`src/rtl/simon_playback_sequencer.sv`:
```
// Simon playback sequencer: fetches each colour of the stored sequence,
// lights the matching LED with the tone for step_ms, then stays dark for
// gap_ms, and pulses done after the final gap.
module simon_playback_sequencer #(
  parameter int MAX_LEN = 32,
  parameter int ADDR_W  = 5,
  parameter int TICK_W  = 16
) (
  input  logic              clk,
  input  logic              rst_n,
  input  logic [TICK_W-1:0] ticks_per_milli,
  input  logic              start,
  input  logic              abort,
  input  logic [5:0]        seq_len,
  input  logic [9:0]        step_ms,
  input  logic [9:0]        gap_ms,
  output logic [ADDR_W-1:0] mem_addr,
  input  logic [1:0]        mem_data,
  output logic              busy,
  output logic              done,
  output logic [3:0]        led,
  output logic              tone_en,
  output logic [1:0]        tone_sel
);

  typedef enum logic [2:0] {
    S_IDLE,
    S_FETCH,
    S_LOAD,
    S_ON,
    S_GAP,
    S_DONE
  } state_t;

  state_t state, state_next;

  logic [ADDR_W-1:0] idx;
  logic [5:0]        len_q;
  logic [9:0]        step_q;
  logic [9:0]        gap_q;
  logic [1:0]        colour;
  logic [TICK_W-1:0] tick_cnt;
  logic [9:0]        ms_cnt;

  logic [5:0]        len_clamped;
  logic [TICK_W-1:0] tpm_eff;
  logic [9:0]        step_eff;
  logic              ms_pulse;
  logic              on_end;
  logic              gap_end;
  logic              last_step;
  logic              step_advance;

  // Timebase decode, length clamp and end-of-phase conditions
  always_comb begin
    len_clamped = (int'(seq_len) > MAX_LEN) ? 6'(MAX_LEN) : seq_len;
    tpm_eff     = (ticks_per_milli == '0) ? TICK_W'(1) : ticks_per_milli;
    step_eff    = (step_q == '0) ? 10'd1 : step_q;
    ms_pulse    = (tick_cnt == tpm_eff - TICK_W'(1));
    on_end      = ms_pulse && (ms_cnt == step_eff - 10'd1);
    gap_end     = ms_pulse && (ms_cnt == gap_q - 10'd1);
    last_step   = ((int'(idx) + 1) == int'(len_q));
  end

  // State register
  always_ff @(posedge clk or negedge rst_n) begin
    if (!rst_n) begin
      state <= S_IDLE;
    end else begin
      state <= state_next;
    end
  end

  // Next-state logic; abort overrides everything, including start in IDLE
  always_comb begin
    state_next   = state;
    step_advance = 1'b0;
    if (abort) begin
      state_next = S_IDLE;
    end else begin
      case (state)
        S_IDLE: begin
          if (start) begin
            state_next = (len_clamped == '0) ? S_DONE : S_FETCH;
          end
        end
        S_FETCH: state_next = S_LOAD;
        S_LOAD:  state_next = S_ON;
        S_ON: begin
          if (on_end) begin
            if (gap_q != '0) begin
              state_next = S_GAP;
            end else if (last_step) begin
              state_next = S_DONE;
            end else begin
              state_next   = S_FETCH;
              step_advance = 1'b1;
            end
          end
        end
        S_GAP: begin
          if (gap_end) begin
            if (last_step) begin
              state_next = S_DONE;
            end else begin
              state_next   = S_FETCH;
              step_advance = 1'b1;
            end
          end
        end
        S_DONE:  state_next = S_IDLE;
        default: state_next = S_IDLE;
      endcase
    end
  end

  // Step index, latched parameters and fetched colour
  always_ff @(posedge clk or negedge rst_n) begin
    if (!rst_n) begin
      idx    <= '0;
      len_q  <= '0;
      step_q <= '0;
      gap_q  <= '0;
      colour <= '0;
    end else if (abort) begin
      idx <= '0;
    end else begin
      case (state)
        S_IDLE: begin
          if (start) begin
            len_q  <= len_clamped;
            step_q <= step_ms;
            gap_q  <= gap_ms;
            idx    <= '0;
          end
        end
        S_LOAD: colour <= mem_data;
        S_DONE: idx <= '0;
        default: begin
          if (step_advance) begin
            idx <= idx + ADDR_W'(1);
          end
        end
      endcase
    end
  end

  // Tick and millisecond counters; any state change clears them, which
  // covers every entry to ON and GAP since neither can re-enter itself
  always_ff @(posedge clk or negedge rst_n) begin
    if (!rst_n) begin
      tick_cnt <= '0;
      ms_cnt   <= '0;
    end else if (state_next != state) begin
      tick_cnt <= '0;
      ms_cnt   <= '0;
    end else if (state == S_ON || state == S_GAP) begin
      if (ms_pulse) begin
        tick_cnt <= '0;
        ms_cnt   <= ms_cnt + 10'd1;
      end else begin
        tick_cnt <= tick_cnt + TICK_W'(1);
      end
    end
  end

  // Outputs decoded from the registered state
  always_comb begin
    busy     = (state != S_IDLE);
    done     = (state == S_DONE);
    mem_addr = (state == S_IDLE) ? '0 : idx;
    led      = '0;
    tone_en  = 1'b0;
    tone_sel = '0;
    if (state == S_ON) begin
      led      = 4'b0001 << colour;
      tone_en  = 1'b1;
      tone_sel = colour;
    end
  end

endmodule

```
`config.mk`:
```
export PLATFORM = ihp-sg13g2
export DESIGN_NAME = simon_playback_sequencer
export DESIGN_NICKNAME = d
export VERILOG_FILES = /design/src/rtl/simon_playback_sequencer.sv
export SDC_FILE = /design/constraint.sdc
export NUM_CORES = 1
export LEC_CHECK = 0
export ABC_AREA = 1
export BUFFER_PORTS_ARGS = -buffer_cell sg13g2_buf_2
export CORE_ASPECT_RATIO = 0.5
export CORE_MARGIN = 22
export CORE_UTILIZATION = 30
export DETAILED_ROUTE_END_ITERATION = 12
export GPL_ROUTABILITY_DRIVEN = 1
export SYNTH_ARGS = -nofsm -noshare
export SYNTH_HDL_FRONTEND = slang
export SYNTH_SLANG_ARGS = --single-unit
```
`constraint.sdc`:
```
create_clock -name clk -period 4.68 [get_ports clk]
set_clock_uncertainty 0.1 [all_clocks]
set_input_delay 0.468 -clock clk [delete_from_list [all_inputs] [get_ports clk]]
set_output_delay 0.468 -clock clk [all_outputs]
set_load 0.01 [all_outputs]
```
=== After elaboration in Yosys (flattened, before gate mapping) ===
Cells that the tools add are included.

* Output and inout port bits: 14
* Input bits: 48
* Flip-flop bits (word level): 62
* Word-level logic and storage cells: 77

* Add/subtract/negate cells: 7
* Multiplexer cells: 31
* Equal/unequal tests: 12
* Order comparisons: 1
* Reductions and logical operators: 16
* Bitwise logic cells: 1
* Shifts and indexed selects: 1

{| class="wikitable"
|+ Operator list
! cell !! number
|-
| two-way mux 16 bit || 4
|-
| two-way mux 10 bit || 4
|-
| two-way mux 3 bit || 7
|-
| == test 10 bit || 2
|-
| two-way mux 5 bit || 4
|-
| subtractor 10 x 1 -> 10 bit (second input constant) || 2
|-
| adder 16 x 1 -> 16 bit (second input constant) || 1
|-
| == test 16 bit || 1
|-
| logical NOT 16 bit || 1
|-
| subtractor 16 x 1 -> 16 bit (second input constant) || 1
|-
| case mux 3 bit (5 select lines) || 1
|-
| case mux 5 bit (3 select lines) || 1
|-
| adder 10 x 1 -> 10 bit (second input constant) || 1
|-
| logical NOT 10 bit || 1
|-
| nonzero test 10 bit || 1
|-
| adder 5 x 1 -> 6 bit (second input constant) || 1
|-
| == test 3 x 2 -> 1 bit (second input constant) || 2
|-
| == test 3 bit (second input constant) || 2
|-
| == test 6 bit || 1
|-
| > comparator 6 bit (second input constant) || 1
|-
| logical NOT 6 bit || 1
|-
| two-way mux 1 bit || 6
|-
| two-way mux 6 bit || 1
|-
| AND reduction 3 bit || 2
|-
| other kinds (17) || 20
|}

=== Depth between registers and ports, before layout ===
Gate-level depths: netlist of run 1.

* Depth after elaboration: 11
* Mapped depth: 28
* Gate-level depth less buffers: 26

=== Worst setup path before layout of run 1 ===
OpenSTA, ideal clock, no wires.

* Path type: input port to flip-flop
* From: input port ticks_per_milli[5]
* To: register ms_cnt[6]
* Path buffers: 4
* Stages on the path: 25
* Library setup time: 0.119 ns
* Arrival: 2.266 ns
* Required time: 4.461 ns
* Slack: 2.195 ns
* Path through: nor2_2 nand2_2 nor2_2 nand2_2 nand4_1 buf_4 nand2_1 xnor2_1 nor2_1 nand2_2 nor2_2 nand2_2 nor2_2 nand2_2 buf_8 nor2b_2 nand3_1 nor2b_1 nor3_1 nor2_1 nor2_1 buf_4 buf_8 nand4_1 nand2_1

* Cells in the longest elaborated chain, start to end: 11
* Elaborated cells between the ends (all ways): 15
* Classes of those cells: add/sub: 1; eq/ne: 2; mux: 6; reduce/logical: 6

{| class="wikitable"
|+ Ends and longest elaborated chain
! item !! RTL line !! RTL
|-
| start, declared || 11 || <nowiki>input logic [TICK_W-1:0] ticks_per_milli,</nowiki>
|-
| logical NOT 16 bit || 57 || <nowiki>tpm_eff = (ticks_per_milli == '0) ? TICK_W'(1) : ticks_per_milli;</nowiki>
|-
| two-way mux 16 bit (*) || 57 ||
|-
| subtractor 16 x 1 -> 16 bit (*) || 59 || <nowiki>ms_pulse = (tick_cnt == tpm_eff - TICK_W'(1));</nowiki>
|-
| == test 16 bit (*) || 59 ||
|-
| logical AND 1 bit, on equally long branches || 61, 60 ||
|-
| two-way mux 3 bit, on equally long branches || 102, 90 ||
|-
| case mux 3 bit (5 select lines) || 81 || <nowiki>case (state)</nowiki>
|-
| two-way mux 3 bit || 78 || <nowiki>if (abort) begin</nowiki>
|-
| != test 3 bit || 154 || <nowiki>end else if (state_next != state) begin</nowiki>
|-
| nonzero test 2 bit (no source line) || n/a ||
|-
| AND reduction 2 bit (no source line) || n/a ||
|-
| end signal, assigned || 160 || <nowiki>ms_cnt <= ms_cnt + 10'd1;</nowiki>
|-
| end, declared || 43 || <nowiki>logic [9:0] ms_cnt;</nowiki>
|}

Mark *: on every way between the ends. The rest lies on a longest branch, timed or not.
A chain may end at the register's enable or synchronous reset.

=== Worst setup path after layout of run 1 ===
* From: input port ticks_per_milli[4]
* To: register tick_cnt[15]

* Cells in the longest elaborated chain, start to end: 10
* Elaborated cells between the ends (all ways): 15
* Classes of those cells: add/sub: 1; eq/ne: 2; mux: 8; reduce/logical: 4

{| class="wikitable"
|+ Ends and longest elaborated chain
! item !! RTL line !! RTL
|-
| logical NOT 16 bit || 57 ||
|-
| two-way mux 16 bit (*) || 57 ||
|-
| subtractor 16 x 1 -> 16 bit (*) || 59 ||
|-
| == test 16 bit (*) || 59 ||
|-
| logical AND 1 bit, on equally long branches || 61, 60 ||
|-
| two-way mux 3 bit, on equally long branches || 102, 90 ||
|-
| case mux 3 bit (5 select lines) || 81 ||
|-
| two-way mux 3 bit || 78 ||
|-
| != test 3 bit || 154 ||
|-
| two-way mux 16 bit / nonzero test 2 bit (equally long branches) || n/a ||
|-
| end signal, assigned || 162 || <nowiki>tick_cnt <= tick_cnt + TICK_W'(1);</nowiki>
|-
| end, declared || 42 || <nowiki>logic [TICK_W-1:0] tick_cnt;</nowiki>
|}

Mark *: on every way between the ends. The rest lies on a longest branch, timed or not. The select of a mux whose other input is x is not followed.

==> impl_metrics.csv, run 1 <==
group,metric,value,unit
outcome,status,"complete, but fails checks",
outcome,failed_checks,"max-fanout violations",
run,drv_cap,0,
grt,gr-total-overflow,0,
clock_tree,clockBufferDepth,2,
worst_setup_path,critical_path_class,"in -> reg",
worst_setup_path,cp_cell_sequence,"buf_2 -> nor2_2 -> nand2_2 -> nor2_2 -> nand2_2 -> nand4_1 -> nor2_1 -> nand2b_2 -> nand2_1 -> nand2_1 -> xnor2_1 -> nand2_1 -> nor2_2 -> nand2_2 -> nor2b_2 -> nand3_1 -> nor2b_1 -> nor3_1 -> nor2_1 -> nor2_1 -> buf_1 -> buf_1 -> nand4_1 -> nand2_1",
pwr,leakagePower,1100,nW
synth,synth.most_common_cell,"nand2_1",
sta,hold_violations,0,
route,final_antenna_net_count,0,
floorplan,ioPinCount,62,
place,portBuffers,61,
grt,antenna_found_initial,0,
grt,grt_max_degree,17,
place,gp_congestion,0.474,
sta,max_freq,0.329,GHz
floorplan,die_area,0.0443,mm²
sta,slew_viol_final,0,
clock_tree,cts_tree,"built",
synth,synthTopCellsByArea,"dfrbpq_1, nand2_1, xnor2_1",
finish,antenna_cells,0,
finish,layout.cells.non_filler,704,
pwr,seqPwrFrac,47.1,%
route,vias,4001,
clock_tree,h-tree-depth,4,
worst_setup_path,critical_path_required,4.75,ns
grt,grt_use_total,4.94,%
pwr,finalPower,1.74,mW
clock_tree,clock_latency,0.29,ns
worst_setup_path,cpPeakStageDelay,0.36,ns
route,avgRoutedWirePerCell,22.7,µm
sta,tightest_slew,0.424,ns
clock_tree,hold_buffers,0,
floorplan,core_area,0.0263,mm²
synth,yosysTopAreaCell,"dfrbpq_1",
clock_tree,cts_buffers,17,
worst_setup_path,critPathMaxFanout,8,
synth,syn_inst,615,
finish,nets,752,
worst_setup_path,start_kind,"primary input",
route,viasPerCell,5.68,
worst_setup_path,arrival,3.11,ns
route,remaining_drc_errors,0,
worst_hold_path,hold_class,"reg -> reg",
synth,syn_avg_cell_area,13.2,µm²
synth,syn_nets,663,
floorplan,start_util,30.8,%
worst_setup_path,endpoint_kind,"register",
place,hpwl,13.0,mm
finish,fillers,1744,
grt,busiest_layer,"Metal2",
grt,grtUsagemetal4,0,%
sta,period_needed,3.04,ns
grt,grt_pass1_wl,25.9,mm
grt,grt_util_metal2,12.9,%
floorplan,die_y,160,µm
sta,rsz0062_at_grt,"false",
route,wirelength,16.0,mm
synth,ys_seq_area_share,37.5,%
grt,grt.metal3_usage,7.45,%
floorplan,die_w,276,µm
clock_tree,clock-sinks,62,
synth,ys_types,29,
pwr,combinationalPowerShare,12.3,%
finish,syn_to_final_growth,16.0,%
synth,synth_commonest_cells,"nand2_1, inv_1, dfrbpq_1",
pwr,vdd_ir_drop_max,6.50,mV
sta,setup_tns,0,ns
synth,synth_top_flop_cell,"dfrbpq_1",
clock_tree,cts_resized,0,
floorplan,row_count,30,
route,drtIter0Drc,122,
grt,grt_pass1_vias,4193,
synth,synth.cell_area,0.00810,mm²
pwr,sw_frac_of_total,20.0,%
sta,post-route-period-util,65.0,%
clock_tree,cts_root_buffer,"buf_8",
worst_setup_path,cp_slowest_cell,"nand4_1",
finish,drive_gt1_share,18.2,%
route,drtPass1Iterations,4,
pwr,power.density,185,mW/mm²
synth,yosys.area.top_type_share,37.5,%
sta,relSlewSlack,83.1,%
pwr,p_clk_share,40.6,%
pwr,switchingPower,348,µW
place,dp.cells,685,
worst_setup_path,cpMostUsedCell,"nand2_1",
sta,setup_viol,0,
clock_tree,clk_pin_slew,0.03,ns
floorplan,n_tap_cell,0,
clock_tree,cts_setup_buffers,0,
sta,drv_fanout,1,
synth,synth_seq_cells,62,
pwr,power.internal,1.39,mW
synth,ys_warn_count,1,
-- flip-flops by register name (all words and copies together) (netlist names) --
name and count:
ms_cnt 10, colour 2, idx 5, len_q 6
gap_q 10, state 3, tick_cnt 16, step_q 10
-- layout by cell type (no fill, tap or decap), types with 2 or more instances in the layout --
cell      instances
nand2_1         143
a21oi_1          21
xor2_1           12
inv_1            70
nand2b_1          3
dfrbpq_1         62
nor2_2           16
o21ai_1          15
nor2_1           54
buf_1            27
nand2b_2          3
buf_16           16
nor2b_2           2
xnor2_1          47
nand3_1          43
nand4_1          36
nand2_2          25
nand3b_1          3
mux2_1            9
nor3_2            2
buf_2            61
nor2b_1           8
nor3_1           16
and2_1            4
-- kinds of logic (layout without fill, tap and decap cells) --
group / after synthesis / after routing / share of synthesized area, %
flops: 62 / 62 / 37.5
simple gates: 361 / 361 / 38.4
mux: 9 / 9 / 2.02
compound gates: 37 / 37 / 4.21
buf+inv: 87 / 176 / 7.26
xor+xnor: 59 / 59 / 10.6
-- power groups by stage --
stage | Clock, mW | Sequential, mW | Combinational, mW
2_1_floorplan | 0 | 0.817 | 0.163
3_3_place_gp | 0 | 0.824 | 0.207
3_5_place_dp | 0 | 0.825 | 0.214
4_1_cts | 0.715 | 0.820 | 0.215
5_1_grt | 0.742 | 0.825 | 0.241
6_report | 0.706 | 0.819 | 0.214
-- worst max-delay path, delay by kind of cell --
kind,cells,cell delay [ns]
buffers and inverters,3,0.41
XOR/XNOR,1,0.09
AND/OR/NAND/NOR,20,2.12
-- metrics by stage --
step,hold slack (ns),setup WS (ns),instance area [µm²],util [%]
2_1_floorplan,0.171,2.19,8100,-
5_1_grt,0.218,1.32,9400,35.7
6_report,0.192,1.64,9400,35.7
4_1_cts,0.197,1.62,9400,35.7
3_3_place_gp,0.185,1.38,8640,32.9
3_5_place_dp,0.187,1.33,8640,32.9
-- metal layers --
| layer | wire length [µm] | part of all wire, % |
|---|---|---|
| Metal2 | 9320 | 58 |
| Metal3 | 6520 | 41 |
| Metal4 | 113 | 0.71 |
| Metal5 | 3 | 0.019 |
-- path summary, 6_finish.rpt --
check,to,cells after the start,start,slack (ns)
worst max-delay path,tick_cnt[15],24,ticks_per_milli[4],1.64
worst min-delay path,tick_cnt[3],2,tick_cnt[3],0.19
worst max register to register,tick_cnt[15],23,gap_q[1],1.86
worst min register to register,tick_cnt[3],2,tick_cnt[3],0.19
max in group asynchronous,tick_cnt[14],5,rst_n,3.23
min in group asynchronous,gap_q[4],1,rst_n,0.30
-- area by class of cell --
class                           instances  area (µm²)  area share (%)
Clock buffer                           17         749            7.97
Clock inverter                          2        10.9           0.116
Inverter                               69         377            4.02
Multi-Input combinational cell        466        4470            47.6
Sequential cell                        62        3040            32.3
Timing Repair Buffer                   88         749            7.97
Note: power is estimated with default switching activity, not from simulation.
==> run 2, diff against run 1 <==
Clock period 4.68 ns to 2.65 ns, I/O delays scaled along.
==> run 2 against run 1 <==
The run still ends with max-fanout violations unresolved. Setup slack got worse by 1.5 ns. Power increased by 79%. Clock power increased by 77%. Utilization increased by 0.67 points. Register-to-register slack got worse by 1.7 ns. Critical path type is now reg -> reg. Via count increased by 3.2%. Design area increased by 1.9%. Routed wire length increased by 2.2%.
==> impl_metrics.csv, run 2 (same netlist as run 1, synthesis figures left out) <==
group,metric,value,unit
outcome,status,"complete, but fails checks",
outcome,failed_checks,"max-fanout violations",
floorplan,die_area,0.0443,mm²
sta,drv_fanout,1,
worst_setup_path,r2r_cells,23,
floorplan,die_y,160,µm
grt,grt_max_degree,17,
finish,final_cell_mix,"nand2_1, inv_1, buf_2",
worst_setup_path,rr_startpoint,"gap_q[1]",
clock_tree,clock-sinks,62,
route,drtPass1Iterations,4,
run,drv_cap,0,
finish,top_register,"tick_cnt",
clock_tree,cts_tree,"built",
route,final_antenna_net_count,0,
route,remaining_drc_errors,0,
worst_setup_path,critPathMaxFanout,8,
grt,grt_use_total,4.96,%
place,dpl-instance-area,0.00874,mm²
floorplan,start_util,30.8,%
clock_tree,hold_buffers,0,
sta,relSlewSlack,85.0,%
floorplan,core_area,0.0263,mm²
finish,drive_gt1_share,19.7,%
sta,post-route-period-util,94.4,%
floorplan,die_w,276,µm
finish,antenna_cells,0,
clock_tree,clk_pin_slew,0.03,ns
clock_tree,cts_root_buffer,"buf_8",
finish,fin_area,0.00957,mm²
sta,period_needed,2.50,ns
sta,max_freq,0.400,GHz
place,gp_congestion,0.473,
worst_setup_path,start_kind,"register",
sta,slew_viol_final,0,
finish,final_common_cell,"nand2_1",
sta,layout_setup_ws,0.148,ns
worst_setup_path,endpoint_kind,"register",
finish,syn_to_final_growth,18.2,%
route,dr_wl_metal4,520,µm
route,routed.top_layer,"Metal5",
place,portBuffers,61,
clock_tree,h-tree-depth,4,
pwr,power.density,325,mW/mm²
pwr,finalPower,3.11,mW
sta,setup_viol,0,
clock_tree,clock_latency,0.30,ns
worst_hold_path,holdCritStartpoint,"gap_ms[0]",
place,dp.cells,691,
finish,fillers,1719,
grt,gr-total-overflow,0,
pwr,leakagePower,1090,nW
route,wirelength,16.3,mm
sta,hold_violations,0,
finish,largest_reg_flops,16,
route,drtIter0Drc,150,
worst_setup_path,crit_start,"gap_q[1]",
floorplan,row_count,30,
worst_setup_path,critical_path_class,"reg -> reg",
worst_setup_path,critical_path_required,2.72,ns
route,metal2Wirelength,9.14,mm
worst_hold_path,hold_path_depth,3,
route,viasPerCell,5.77,
route,avgRoutedWirePerCell,22.8,µm
floorplan,n_tap_cell,0,
clock_tree,cts_buffers,17,
route,vias,4131,
finish,layout.cells.non_filler,716,
worst_hold_path,hold_class,"in -> reg",
route,metal3_length,6.64,mm
clock_tree,clockBufferDepth,2,
grt,grt_pass1_wl,26.2,mm
finish,nets,764,
floorplan,ioPinCount,62,
place,hpwl,13.1,mm
grt,grt_pass1_vias,4170,
pwr,vdd_ir_drop_max,4.67,mV
sta,tightest_slew,0.376,ns
place,place_ws,0.0244,ns
grt,antenna_found_initial,0,
worst_setup_path,arrival,2.57,ns
-- run 2: changes by cell type in the layout (fill, tap and decap cells not counted), sizes merged --
cell	delta
buf	+12
-- run 2: layout make-up --
type / count / area, µm² / area share (%)
Inverter: 69 / 377 / 3.94
Multi-Input combinational cell: 466 / 4500 / 47.0
Clock inverter: 2 / 10.9 / 0.114
Clock buffer: 17 / 749 / 7.83
Timing Repair Buffer: 100 / 900 / 9.40
Sequential cell: 62 / 3040 / 31.7
-- run 2: routing by layer --
layer / global-route usage [%] / up-vias
Metal2: 13.1 / 1831
Metal3: 7.39 / 82
Metal4: 0 / 2
Metal5: 0 / -
Metal1: - / 2216
-- run 2: critical path, cell delays in order, from the launching register on --
cell and delay (ns):
dfrbpq_1 0.20, nor2_2 0.08, nand3_1 0.16, nor2_2 0.10, nand2b_1 0.10, buf_1 0.09
xnor2_1 0.09, xnor2_1 0.11, nand3_1 0.12, nor2b_2 0.08, inv_1 0.05, nor3_2 0.10
nand3_1 0.11, nor2_2 0.08, nor2_1 0.05, nand2_1 0.06, nand2_1 0.07, nand2_1 0.07
nand3_1 0.11, nor2_2 0.09, buf_8 0.09, buf_1 0.11, nand4_1 0.11, nand2_1 0.05
-- run 2: final timing paths --
check                          endpoint  slack, ns
max reg2reg                tick_cnt[12]       0.15
min reg2reg                 tick_cnt[3]       0.20
min                            gap_q[0]       0.04
max                        tick_cnt[12]       0.15
max in group asynchronous      state[0]       1.63
min in group asynchronous      gap_q[2]       0.08
-- run 2: per-stage QoR --
step	setup TNS, ns	hold slack (ns)	utilization [%]
after floorplan	0	0.171	-
after global placement	0	0.187	33.2
after detailed placement	0	0.191	33.2
after CTS	0	0.0387	36.1
after global routing	-0.498	0.0312	36.4
final	0	0.0412	36.4
-- run 2: timing repair --
action | in CTS | in global routing
setup buffers | 0 | 6
setup endpoints to repair | 0 | 26
resized for setup | 0 | 7
-- run 2: report_power, final --
part           total, mW  switching [mW]  internal [mW]
logic              0.417           0.230          0.186
clock network       1.25           0.343          0.904
registers           1.45          0.0543           1.40
total               3.11           0.628           2.49
